`config.mk`:
```
export PLATFORM = ihp-sg13g2
export DESIGN_NAME = load_store_unit
export DESIGN_NICKNAME = d
export VERILOG_FILES = /design/src/rtl/load_store_unit.sv
export SDC_FILE = /design/constraint.sdc
export NUM_CORES = 1
export LEC_CHECK = 0
export CORE_MARGIN = 20
export CORE_UTILIZATION = 60
export CTS_CLUSTER_SIZE = 6
export DETAILED_ROUTE_END_ITERATION = 8
export DONT_BUFFER_PORTS = 1
export GPL_TIMING_DRIVEN = 0
export PLACE_DENSITY_LB_ADDON = 0.3
export SLEW_MARGIN = 15
export SYNTH_ARGS = -nofsm -noshare
export SYNTH_HDL_FRONTEND = slang
export SYNTH_SLANG_ARGS = --single-unit
```
`constraint.sdc`:
```
create_clock -name i_clock -period 2.38 [get_ports i_clock]
set_input_delay 0.238 -clock i_clock [delete_from_list [all_inputs] [get_ports i_clock]]
set_output_delay 0.238 -clock i_clock [all_outputs]
set_load 0.05 [all_outputs]
```
`src/rtl/load_store_unit.sv`:
```
// load_store_unit
//   Requester-side controller between the pipeline memory stage and the
//   data memory. Accepts one load/store at a time over a valid/ready
//   handshake and issues word-aligned memory cycles. Byte and halfword
//   stores are done as read-modify-write; loads are sign/zero extended.
//   Misaligned requests get an error response and never touch memory.
//
// Ports
//   i_clock, i_reset_n          clock, asynchronous active-low reset
//   i_req_valid / o_req_ready   request handshake (ready only in IDLE)
//   i_req_write                 1 = store, 0 = load
//   i_req_size                  00 byte, 01 half, 10/11 word
//   i_req_unsigned              load zero-extend (1) / sign-extend (0)
//   i_req_addr, i_req_wdata     byte address, right-justified store data
//   o_resp_valid                one-cycle response strobe
//   o_resp_rdata, o_resp_error  load data / misaligned flag
//   o_mem_address               word address, 0 when idle
//   o_mem_write, o_mem_data_write  single-cycle write strobe and data
//   o_mem_read, i_mem_read_data    read enable and returned word
//
// state    | meaning
// ---------+-----------------------------------------------------------
// IDLE     | ready for a request
// READ     | load: memory read held for MEM_LATENCY cycles
// RMW_READ | sub-word store: read the old word before merging
// WRITE    | one-cycle memory write of the final word
// RESP     | one-cycle response to the requester

module load_store_unit #(
  parameter int MEM_LATENCY = 1
) (
  input  logic        i_clock,
  input  logic        i_reset_n,
  input  logic        i_req_valid,
  output logic        o_req_ready,
  input  logic        i_req_write,
  input  logic [1:0]  i_req_size,
  input  logic        i_req_unsigned,
  input  logic [31:0] i_req_addr,
  input  logic [31:0] i_req_wdata,
  output logic        o_resp_valid,
  output logic [31:0] o_resp_rdata,
  output logic        o_resp_error,
  output logic [31:0] o_mem_address,
  output logic        o_mem_write,
  output logic [31:0] o_mem_data_write,
  output logic        o_mem_read,
  input  logic [31:0] i_mem_read_data
);

  typedef enum logic [2:0] {
    S_IDLE,
    S_READ,
    S_RMW_READ,
    S_WRITE,
    S_RESP
  } state_t;

  localparam logic [1:0] LAST_CNT = 2'(MEM_LATENCY - 1);

  state_t      r_state;
  state_t      w_next;

  logic        r_write;
  logic [1:0]  r_size;
  logic        r_unsigned;
  logic [31:0] r_addr;
  logic [31:0] r_wdata;   // store data; replaced by the merged word in RMW
  logic [31:0] r_rdata;
  logic        r_error;
  logic [1:0]  r_cnt;

  logic        w_accept;
  logic        w_misaligned;
  logic        w_last;
  logic [4:0]  w_sh;
  logic [31:0] w_shifted;
  logic [31:0] w_load_ext;
  logic [31:0] w_lane_mask;
  logic [31:0] w_merge;

  assign w_accept = i_req_valid && (r_state == S_IDLE);
  assign w_last   = (r_cnt == LAST_CNT);

  always_comb begin
    case (i_req_size)
      2'b00:   w_misaligned = 1'b0;
      2'b01:   w_misaligned = i_req_addr[0];
      default: w_misaligned = (i_req_addr[1:0] != 2'b00);
    endcase
  end

  // Lane extraction for loads; the lane is shifted down to bit 0 first.
  assign w_sh      = {r_addr[1:0], 3'b000};
  assign w_shifted = i_mem_read_data >> w_sh;

  always_comb begin
    case (r_size)
      2'b00:   w_load_ext = {{24{~r_unsigned & w_shifted[7]}},  w_shifted[7:0]};
      2'b01:   w_load_ext = {{16{~r_unsigned & w_shifted[15]}}, w_shifted[15:0]};
      default: w_load_ext = i_mem_read_data;
    endcase
  end

  // Sub-word store merge: only byte/half reach RMW_READ.
  assign w_lane_mask = (r_size == 2'b00) ? 32'h0000_00FF : 32'h0000_FFFF;
  assign w_merge     = (i_mem_read_data & ~(w_lane_mask << w_sh)) |
                       ((r_wdata & w_lane_mask) << w_sh);

  always_ff @(posedge i_clock or negedge i_reset_n) begin
    if (!i_reset_n) begin
      r_state <= S_IDLE;
    end else begin
      r_state <= w_next;
    end
  end

  always_comb begin
    w_next           = r_state;
    o_req_ready      = 1'b0;
    o_resp_valid     = 1'b0;
    o_resp_rdata     = 32'h0;
    o_resp_error     = 1'b0;
    o_mem_address    = 32'h0;
    o_mem_write      = 1'b0;
    o_mem_data_write = 32'h0;
    o_mem_read       = 1'b0;
    case (r_state)
      S_IDLE: begin
        o_req_ready = 1'b1;
        if (i_req_valid) begin
          if (w_misaligned) begin
            w_next = S_RESP;
          end else if (!i_req_write) begin
            w_next = S_READ;
          end else if (i_req_size[1]) begin
            w_next = S_WRITE;
          end else begin
            w_next = S_RMW_READ;
          end
        end
      end
      S_READ: begin
        o_mem_read    = 1'b1;
        o_mem_address = {r_addr[31:2], 2'b00};
        if (w_last) w_next = S_RESP;
      end
      S_RMW_READ: begin
        o_mem_read    = 1'b1;
        o_mem_address = {r_addr[31:2], 2'b00};
        if (w_last) w_next = S_WRITE;
      end
      S_WRITE: begin
        o_mem_write      = 1'b1;
        o_mem_address    = {r_addr[31:2], 2'b00};
        o_mem_data_write = r_wdata;
        w_next           = S_RESP;
      end
      S_RESP: begin
        o_resp_valid = 1'b1;
        o_resp_rdata = r_rdata;
        o_resp_error = r_error;
        w_next       = S_IDLE;
      end
      default: w_next = S_IDLE;
    endcase
  end

  always_ff @(posedge i_clock or negedge i_reset_n) begin
    if (!i_reset_n) begin
      r_write    <= 1'b0;
      r_size     <= 2'b00;
      r_unsigned <= 1'b0;
      r_addr     <= 32'h0;
      r_wdata    <= 32'h0;
      r_rdata    <= 32'h0;
      r_error    <= 1'b0;
      r_cnt      <= 2'd0;
    end else if (w_accept) begin
      r_write    <= i_req_write;
      r_size     <= i_req_size;
      r_unsigned <= i_req_unsigned;
      r_addr     <= i_req_addr;
      r_wdata    <= i_req_wdata;
      r_rdata    <= 32'h0;
      r_error    <= w_misaligned;
      r_cnt      <= 2'd0;
    end else if (r_state == S_READ || r_state == S_RMW_READ) begin
      if (w_last) begin
        r_cnt <= 2'd0;
        if (r_state == S_READ) begin
          r_rdata <= w_load_ext;
        end else begin
          r_wdata <= w_merge;
        end
      end else begin
        r_cnt <= r_cnt + 2'd1;
      end
    end
  end

  // Latched direction is kept for observability of the captured request;
  // the state machine already encodes it.
  logic w_unused;
  assign w_unused = r_write;

endmodule

```
==> impl_metrics.json, run 1 <==
{
  "hold_buffers": 0,
  "crit_path_frequent_cell": "buf_1",
  "yosysSeqAreaShare_pct": 44.1,
  "synth_top_cell_area_share_pct": 44.1,
  "power_mw": 9.00,
  "first_pass_iters": 5,
  "final_antenna_net_count": 0,
  "max_stage_delay_ns": 0.28,
  "hold_viol": 0,
  "violations": "max-fanout violations",
  "clock_sinks": 105,
  "fin_util_pct": 68.1,
  "ys_warn_count": 1,
  "start_kind": "register",
  "cts_setup_buffers": 0,
  "via_per_inst": 7.12,
  "maxCapViolCount": 0,
  "io_buffers": 0,
  "worst_pin_slew_ns": 0.508,
  "fmax_mhz": 462,
  "fillCellCount": 884,
  "synth_compound_area_share_pct": 11.3,
  "grt_pass1_wl_um": 43600,
  "core-area_mm2": 0.0189,
  "synthSimpleGateAreaFrac_pct": 26.2,
  "status": "finished with violations",
  "root_buffer": "buf_8",
  "dr_total_vias": 5824,
  "leakage_nw": 466,
  "synth.distinct_cells": 32,
  "routed_wl_um": 30200,
  "insertion_delay_ns": 0.30,
  "powerDensity_mw_per_mm2": 697,
  "fin_crit_sh_pct": 90.9,
  "cts_buffer_depth": 2,
  "yosysTopAreaCell": "dfrbpq_1",
  "pwr-share-clk_pct": 17.1,
  "finalCriticalPeriod_ns": 2.16,
  "dieArea_mm2": 0.0322,
  "taps": 0,
  "yosys.area_share.xor_xnor_pct": 0.249,
  "cts_tree": "done",
  "combPwrFrac_pct": 40.8,
  "synth_comb_area_leader": "simple AND/OR/NAND/NOR gates",
  "synth_mux_area_share_pct": 11.1,
  "cts-resized-gates": 0,
  "drc": 0,
  "switchingPower_mw": 3.06,
  "wl_per_cell_um": 37.0,
  "crit_type": "reg2out",
  "syn_to_final_growth_pct": 10.6,
  "crit_chain": "buf_16 -> buf_1 -> nor2b_2 -> and2_1 -> buf_1 -> buf_1 -> buf_1 -> and2_1",
  "required_ns": 2.14,
  "worst_path_max_delay_cell": "buf_1",
  "nets": 916,
  "antenna_found_initial": 0,
  "gp_congestion": 0.572,
  "dp.final_hpwl_um": 24400,
  "grt_util_all_layers_pct": 12.3,
  "grt_pass1_vias": 5654,
  "grt_max_degree": 106,
  "fp.dieW_um": 179,
  "rsz0062_at_grt": "false",
  "placed_cells": 790,
  "worst-path-max-fanout": 8,
  "cts.clk_slew.worst_paths_ns": 0.03,
  "p_int_mw": 5.94,
  "drtIter0Drc": 533,
  "synth_area_per_cell_um2": 15.9,
  "final-seq-area_mm2": 0.00514,
  "drv_fanout": 1,
  "relSlewSlack_pct": 79.7,
  "antennaDiodeCount": 0,
  "ys_ff_latch": 105,
  "timing.setup.tns_ns": 0,
  "finClkSkew_ns": 0.00485,
  "cp-end-kind": "output port",
  "multiInputGateArea_mm2": 0.00569,
  "setup_viol": 0,
  "num_rows": 36,
  "cts_inserted_buffers": 17,
  "pin_count": 204,
  "start_util_pct": 61.6,
  "hold_path.class": "in2reg",
  "synth_area_leaders": "dfrbpq_1, mux2_1, nand3_1, and2_1, o21ai_1",
  "pwr-share-seq_pct": 42.0,
  "fp.dieH_um": 179,
  "final_cells": 818,
  "h-tree-depth": 4,
  "finalMaxSlewViolations": 0,
  "netlist_instances": 732,
  "switching_share_pct": 34.0,
  "cp.arrival_ns": 1.92,
  "grt_overflow_total": 0,
  "drive_gt1_share_pct": 6.23,
  "ir_drop_mv": 7.32,
  "syn_area_mm2": 0.0117
}
per-stage QoR:
stage / hold slack (ns) / area [um2] / setup WS, ns
floorplan: 0.262 / 11700 / 0.998
finish: 0.0414 / 12900 / 0.218
detailed placement: 0.284 / 12100 / 0.282
CTS: 0.0313 / 12900 / 0.199
global placement: 0.273 / 11700 / 0.764
global route: 0.0239 / 12900 / 0.0848
layout by cell type, fill, tap and decap left out, types with 4 or more instances in the layout:
master,count
a21o_1,7
a21oi_1,20
a221oi_1,17
a22oi_1,9
and2_1,98
buf_1,105
buf_16,17
buf_2,19
buf_4,7
buf_8,4
dfrbpq_1,105
inv_1,29
mux2_1,69
nand2_1,42
nand2b_1,11
nand3_1,99
nand3b_1,9
nor2_1,11
nor2b_1,11
nor3_1,9
o21ai_1,77
or2_1,6
or3_1,24
layout make-up:
type,instances,share of cell area (%)
Clock inverter,7,0.295
Timing Repair Buffer,61,3.43
Multi-Input combinational cell,530,44.1
Buffer,74,5.50
Tie cell,2,0.112
Sequential cell,105,39.9
Inverter,22,0.928
Clock buffer,17,5.81
registers in the layout, summed over array words and instances, names as in the netlist:
register,count
r_wdata,32
r_addr,32
r_cnt,2
r_size,2
r_state,3
r_error,1
r_unsigned,1
r_rdata,32
power groups by stage:
stage	Combinational, mW	Clock (mW)	Sequential (mW)
floorplan	2.80	0	3.68
CTS	3.62	1.55	3.78
global placement	3.32	0	3.76
detailed placement	3.59	0	3.80
finish	3.68	1.54	3.78
global route	3.95	1.61	3.83
synth_stat cells (all sizes together):
master,instances
xnor2,2
nand3b,9
or4,1
or2,6
mux2,69
nand2,42
nor3,10
buf,74
a21o,7
a221oi,17
and4,2
a21oi,20
inv,22
nand3,99
nor2,11
mux4,1
and3,1
or3,24
dfrbpq,105
a22oi,9
nor2b,12
tielo,1
nand2b,11
and2,98
nor4,2
o21ai,77
cell families after synthesis:
| group | count (synthesis) |
|---|---|
| muxes | 70 |
| DFF | 105 |
| other | 1 |
| xor gates and xnor gates | 2 |
| and+or+nand+nor | 328 |
| buffers and inverters | 96 |
| AOI/OAI and AO/OA | 130 |
critical path, delay by kind of cell (launching register included):
family | cells | cell delay, ns
simple gates | 3 | 0.54
flops | 1 | 0.21
buf+inv | 5 | 0.88
per-layer routing:
metal / up-vias / share of wire, % / wire (um) / global-route usage (%)
Metal4: 15 / 7.9 / 2380 / 1.05
Metal5: - / 0.30 / 91 / 0
Metal2: 2665 / 47 / 14200 / 29.9
Metal3: 356 / 45 / 13500 / 19.5
Metal1: 2788 / - / - / -
worst paths after layout:
kind                                         from                 endpoint  slack (ns)  depth (start not counted)
max                        r_state[0]$_DFFE_PN0P_     o_mem_data_write[12]        0.22                          8
min                                i_req_unsigned   r_unsigned$_DFFE_PN0P_        0.04                          2
max reg2reg                r_state[0]$_DFFE_PN0P_   r_addr[30]$_DFFE_PN0P_        0.28                         12
min reg2reg                   r_error$_DFFE_PN0P_      r_error$_DFFE_PN0P_        0.29                          2
max in group asynchronous               i_reset_n   r_wdata[8]$_DFFE_PN0P_        2.25                          0
min in group asynchronous               i_reset_n  r_rdata[11]$_DFFE_PN0P_        0.05                          0
Note: power is estimated with default switching activity, not from simulation.
==> run 2: changes to the inputs <==
--- a/config.mk
+++ b/config.mk
@@ -5,6 +5,7 @@
 export SDC_FILE = /design/constraint.sdc
 export NUM_CORES = 1
 export LEC_CHECK = 0
+export CORE_ASPECT_RATIO = 1.4
 export CORE_MARGIN = 20
 export CORE_UTILIZATION = 60
 export CTS_CLUSTER_SIZE = 6
==> run 2 against run 1 <==
The run still ends with max-fanout violations unresolved. Clock skew rose by 0.011 ns. Cell count did not move. Register-to-register slack got worse by 0.03 ns. Hold slack got worse by 0.0078 ns. Combinational power barely moved. Design area barely moved. Critical path type unchanged. Critical endpoint is now o_resp_rdata[3]. Highest routed layer unchanged.
==> impl_metrics.json, run 2 (synthesis gave the netlist of run 1 again) <==
{
  "status": "finished with violations",
  "violations": "max-fanout violations",
  "final_cell_mix": "dfrbpq_1, buf_1, nand3_1, and2_1, o21ai_1",
  "switching_share_pct": 34.1,
  "dr_total_vias": 5898,
  "worst-path-max-fanout": 8,
  "core-area_mm2": 0.0187,
  "ir_drop_mv": 9.66,
  "taps": 0,
  "crit_path_frequent_cell": "buf_1",
  "nets": 916,
  "place_area_mm2": 0.0121,
  "fillCellCount": 861,
  "required_ns": 2.14,
  "switchingPower_mw": 3.07,
  "hold_viol": 0,
  "finClkSkew_ns": 0.0159,
  "combPwrFrac_pct": 40.8,
  "power_mw": 9.01,
  "dp.final_hpwl_um": 25100,
  "fin_util_pct": 69.1,
  "setup_viol": 0,
  "fin_area_mm2": 0.0129,
  "rsz0062_at_grt": "false",
  "final-seq-area_mm2": 0.00514,
  "finalMaxSlewViolations": 0,
  "leakage_nw": 449,
  "h-tree-depth": 4,
  "start_util_pct": 62.5,
  "grt_pass1_vias": 5610,
  "cts_buffer_depth": 2,
  "worst_pin_slew_ns": 0.478,
  "final_antenna_net_count": 0,
  "cts_tree": "done",
  "antennaDiodeCount": 0,
  "num_rows": 42,
  "hold_path.class": "in2reg",
  "drc": 0,
  "grt_overflow_total": 0,
  "drive_gt1_share_pct": 6.48,
  "drtIter0Drc": 485,
  "cts.clk_slew.worst_paths_ns": 0.03,
  "cp-end-kind": "output port",
  "via_per_inst": 7.21,
  "grt_pass1_wl_um": 44300,
  "clock_sinks": 105,
  "critical_path.top_delay_family": "buffers and inverters",
  "fmax_mhz": 452,
  "io_buffers": 0,
  "insertion_delay_ns": 0.31,
  "fin_hold_ws_ns": 0.0336,
  "first_pass_iters": 5,
  "worst_path_max_delay_cell": "buf_1",
  "pwr-share-clk_pct": 17.1,
  "cp_num_cells": 8,
  "r2r.worst_path.cells": 13,
  "finalCriticalPeriod_ns": 2.21,
  "fin_crit_sh_pct": 92.9,
  "root_buffer": "buf_8",
  "crit_type": "reg2out",
  "cts_setup_buffers": 0,
  "top_regs": "r_addr: 32 flops, r_rdata: 32 flops, r_wdata: 32 flops",
  "crit_chain": "buf_16 -> buf_1 -> nor2_1 -> and2_1 -> buf_1 -> buf_1 -> buf_1 -> and2_1",
  "pwr-share-seq_pct": 42.1,
  "maxCapViolCount": 0,
  "routed_wl_um": 30900,
  "gp_congestion": 0.592,
  "start_kind": "register",
  "pin_count": 204,
  "powerDensity_mw_per_mm2": 698,
  "dieArea_mm2": 0.0324,
  "layout_commonest_cell": "dfrbpq_1",
  "relSlewSlack_pct": 81.0,
  "fp.dieH_um": 205,
  "cp.arrival_ns": 1.97,
  "grt_max_degree": 106,
  "p_int_mw": 5.94,
  "hold_depth": 2,
  "crit_buf_inv": 5,
  "grt_util_all_layers_pct": 12.7,
  "multiInputGateArea_mm2": 0.00569,
  "timing.setup.tns_ns": 0,
  "antenna_found_initial": 0,
  "fp.dieW_um": 158,
  "wl_per_cell_um": 37.7,
  "max_stage_delay_ns": 0.35,
  "drv_fanout": 1,
  "syn_to_final_growth_pct": 10.6,
  "cts_inserted_buffers": 17
}
run 2: timing repair:
item	4_1_cts	5_1_grt
hold buffers	0	0
setup endpoints to repair	0	29
resized for setup	0	2
run 2: worst paths after layout:
check,to,slack [ns],start
setup / recovery,o_resp_rdata[3],0.17,r_state[0]$_DFFE_PN0P_
min in group asynchronous,r_rdata[29]$_DFFE_PN0P_,0.04,i_reset_n
max in group asynchronous,r_wdata[24]$_DFFE_PN0P_,2.24,i_reset_n
setup reg to reg,r_addr[24]$_DFFE_PN0P_,0.25,r_state[0]$_DFFE_PN0P_
hold reg to reg,r_error$_DFFE_PN0P_,0.29,r_error$_DFFE_PN0P_
hold / removal,r_addr[1]$_DFFE_PN0P_,0.03,i_req_addr[1]
run 2: stage by stage:
stage / cells / setup slack (ns)
2_1_floorplan: 733 / 0.998
6_report: 818 / 0.169
5_1_grt: 818 / 0.0180
3_5_place_dp: 790 / 0.0284
4_1_cts: 814 / 0.00681
3_3_place_gp: 733 / 0.749
run 2: power by group through the flow:
stage	logic [mW]	registers, mW	clock network (mW)
after floorplan	2.80	3.68	0
after global placement	3.31	3.78	0
after detailed placement	3.58	3.82	0
after CTS	3.63	3.79	1.55
after global routing	3.95	3.85	1.62
final	3.68	3.80	1.54
run 2: layout make-up:
class	instances	area share, %
inverters	22	0.928
multi-input cells	530	44.1
clock inverters	7	0.295
flip-flops and latches	105	39.8
plain buffers	74	5.50
clock buffers	17	5.80
tie cells	2	0.112
repair buffers	61	3.46
run 2: layer usage:
layer | part of all wire (%) | GRT usage, % | vias to the layer above | routed length (um)
Metal5 | 0.15 | 0.0562 | - | 45
Metal4 | 8.7 | 0.332 | 9 | 2680
Metal3 | 43 | 18.9 | 377 | 13300
Metal2 | 48 | 32.7 | 2717 | 14900
Metal1 | - | - | 2795 | -
==> run 3: changes to the inputs <==
--- a/config.mk
+++ b/config.mk
@@ -5,14 +5,17 @@
 export SDC_FILE = /design/constraint.sdc
 export NUM_CORES = 1
 export LEC_CHECK = 0
+export CAP_MARGIN = 10
+export CELL_PAD_IN_SITES_DETAIL_PLACEMENT = 0
+export CELL_PAD_IN_SITES_GLOBAL_PLACEMENT = 1
 export CORE_ASPECT_RATIO = 1.4
 export CORE_MARGIN = 20
-export CORE_UTILIZATION = 60
+export CORE_UTILIZATION = 53
 export CTS_CLUSTER_SIZE = 6
 export DETAILED_ROUTE_END_ITERATION = 8
 export DONT_BUFFER_PORTS = 1
 export GPL_TIMING_DRIVEN = 0
-export PLACE_DENSITY_LB_ADDON = 0.3
+export PLACE_DENSITY = 0.88
 export SLEW_MARGIN = 15
 export SYNTH_ARGS = -nofsm -noshare
 export SYNTH_HDL_FRONTEND = slang
==> run 3 against run 2 <==
The flow still finishes with violations (max-fanout violations). Critical path depth unchanged. Design area is essentially flat. Fmax is 2.5% lower. Utilization is 8.3 points lower. Clock-buffer cell count did not move. Combinational power about the same. Critical path type unchanged. Highest routed layer is now Metal4.
==> impl_metrics.json, run 3 (synthesis gave the netlist of run 1 again) <==
{
  "taps": 0,
  "cp-end-kind": "output port",
  "grt_pass1_wl_um": 44300,
  "critical_path.top_delay_family": "buffers and inverters",
  "required_ns": 2.14,
  "worst_path_max_delay_cell": "buf_1",
  "crit_type": "reg2out",
  "grt_pass1_vias": 5576,
  "fin_crit_sh_pct": 95.3,
  "drv_fanout": 1,
  "finClkSkew_ns": 0.0232,
  "pin_count": 204,
  "grt_max_degree": 106,
  "violations": "max-fanout violations",
  "core-area_mm2": 0.0212,
  "cts_buffer_depth": 2,
  "cts_inserted_buffers": 17,
  "hold_buffers": 0,
  "routed_wl_um": 31600,
  "setup_viol": 0,
  "leakage_nw": 604,
  "maxCapViolCount": 0,
  "ir_drop_mv": 13.0,
  "finalCriticalPeriod_ns": 2.27,
  "layout_commonest_cell": "dfrbpq_1",
  "top_regs": "r_addr: 32 flops, r_rdata: 32 flops, r_wdata: 32 flops",
  "drc": 0,
  "crit_buf_inv": 5,
  "rsz0062_at_grt": "false",
  "wl_metal2_um": 15700,
  "wl_metal4_um": 2200,
  "cts_tree": "done",
  "cts.clk_slew.worst_paths_ns": 0.03,
  "dieArea_mm2": 0.0357,
  "gp_congestion": 0.576,
  "crit_chain": "buf_16 -> buf_1 -> nor2_1 -> and2_1 -> buf_1 -> buf_1 -> buf_1 -> and2_1",
  "start_util_pct": 55.0,
  "syn_to_final_growth_pct": 10.6,
  "timing.rr.start": "r_state[0]$_DFFE_PN0P_",
  "wl_metal3_um": 13700,
  "crit_path_frequent_cell": "buf_1",
  "h-tree-depth": 4,
  "worst_pin_slew_ns": 0.481,
  "max_stage_delay_ns": 0.35,
  "fmax_mhz": 441,
  "drtIter0Drc": 453,
  "fp.dieH_um": 216,
  "fp.dieW_um": 165,
  "relSlewSlack_pct": 80.8,
  "nets": 916,
  "hold_path.class": "in2async",
  "final_antenna_net_count": 0,
  "wl_per_cell_um": 38.6,
  "antennaDiodeCount": 0,
  "grt_overflow_total": 0,
  "insertion_delay_ns": 0.31,
  "final_cell_mix": "dfrbpq_1, buf_1, nand3_1, and2_1, o21ai_1",
  "num_rows": 45,
  "antenna_found_initial": 0,
  "hold_viol": 0,
  "via_per_inst": 7.18,
  "powerDensity_mw_per_mm2": 699,
  "timing.setup.tns_ns": 0,
  "drive_gt1_share_pct": 6.36,
  "dp.final_hpwl_um": 26000,
  "fillCellCount": 1091,
  "io_buffers": 0,
  "cp.arrival_ns": 2.03,
  "finalMaxSlewViolations": 0,
  "grt_util_all_layers_pct": 11.6,
  "start_kind": "register",
  "worst-path-max-fanout": 8,
  "clock_sinks": 105,
  "top_layer_used": "Metal4",
  "dr_total_vias": 5874,
  "fin_hold_ws_ns": 0.0451,
  "root_buffer": "buf_8",
  "startpoint": "r_state[0]$_DFFE_PN0P_",
  "status": "finished with violations",
  "first_pass_iters": 4
}
## run 3: cell count changes in the layout (fill, tap and decap cells not counted)
cell   change
buf_1      +1
buf_2      -1
## run 3: worst paths after layout
check | end | slack [ns] | depth (start not counted)
max | o_resp_rdata[5] | 0.11 | 8
min | r_rdata[14]$_DFFE_PN0P_ | 0.05 | 0
max reg2reg | r_addr[17]$_DFFE_PN0P_ | 0.19 | 13
min reg2reg | r_error$_DFFE_PN0P_ | 0.29 | 2
max in group asynchronous | r_state[0]$_DFFE_PN0P_ | 2.27 | 0
min in group i_clock | r_wdata[28]$_DFFE_PN0P_ | 0.05 | 2
## run 3: power by group
part / switching [mW] / internal, mW
combinational: 2.25 / 1.44
sequential: 0.309 / 3.48
clock: 0.521 / 1.02
total: 3.08 / 5.94
## run 3: timing repair
action,CTS,global route
resized for setup,0,1
setup endpoints to repair,0,18
setup buffers,0,0
## run 3: final cells by class
class	count	area (um2)	area share, %
flip-flops and latches	105	5140	39.9
clock buffers	17	749	5.81
repair buffers	61	445	3.44
plain buffers	74	709	5.50
multi-input cells	530	5690	44.1
clock inverters	7	38.1	0.295
tie cells	2	14.5	0.112
inverters	22	120	0.928
## run 3: per-layer routing
layer	track usage (%)	up-vias
Metal1	-	2797
Metal2	30.0	2802
Metal3	16.9	275
Metal4	0.761	0
Metal5	0	-
## run 3: metrics by stage
stage               utilization (%)  power, mW  instances  instance area (um2)  setup WS [ns]
finish                         60.8       9.02        818                12900          0.113
detailed placement             57.0       7.44        791                12100         0.0616
global route                   60.8       9.43        818                12900         0.0171
global placement               55.0       7.14        733                11700          0.707
floorplan                         -       6.49        733                11700          0.998
CTS                            60.7       8.99        815                12900         0.0516
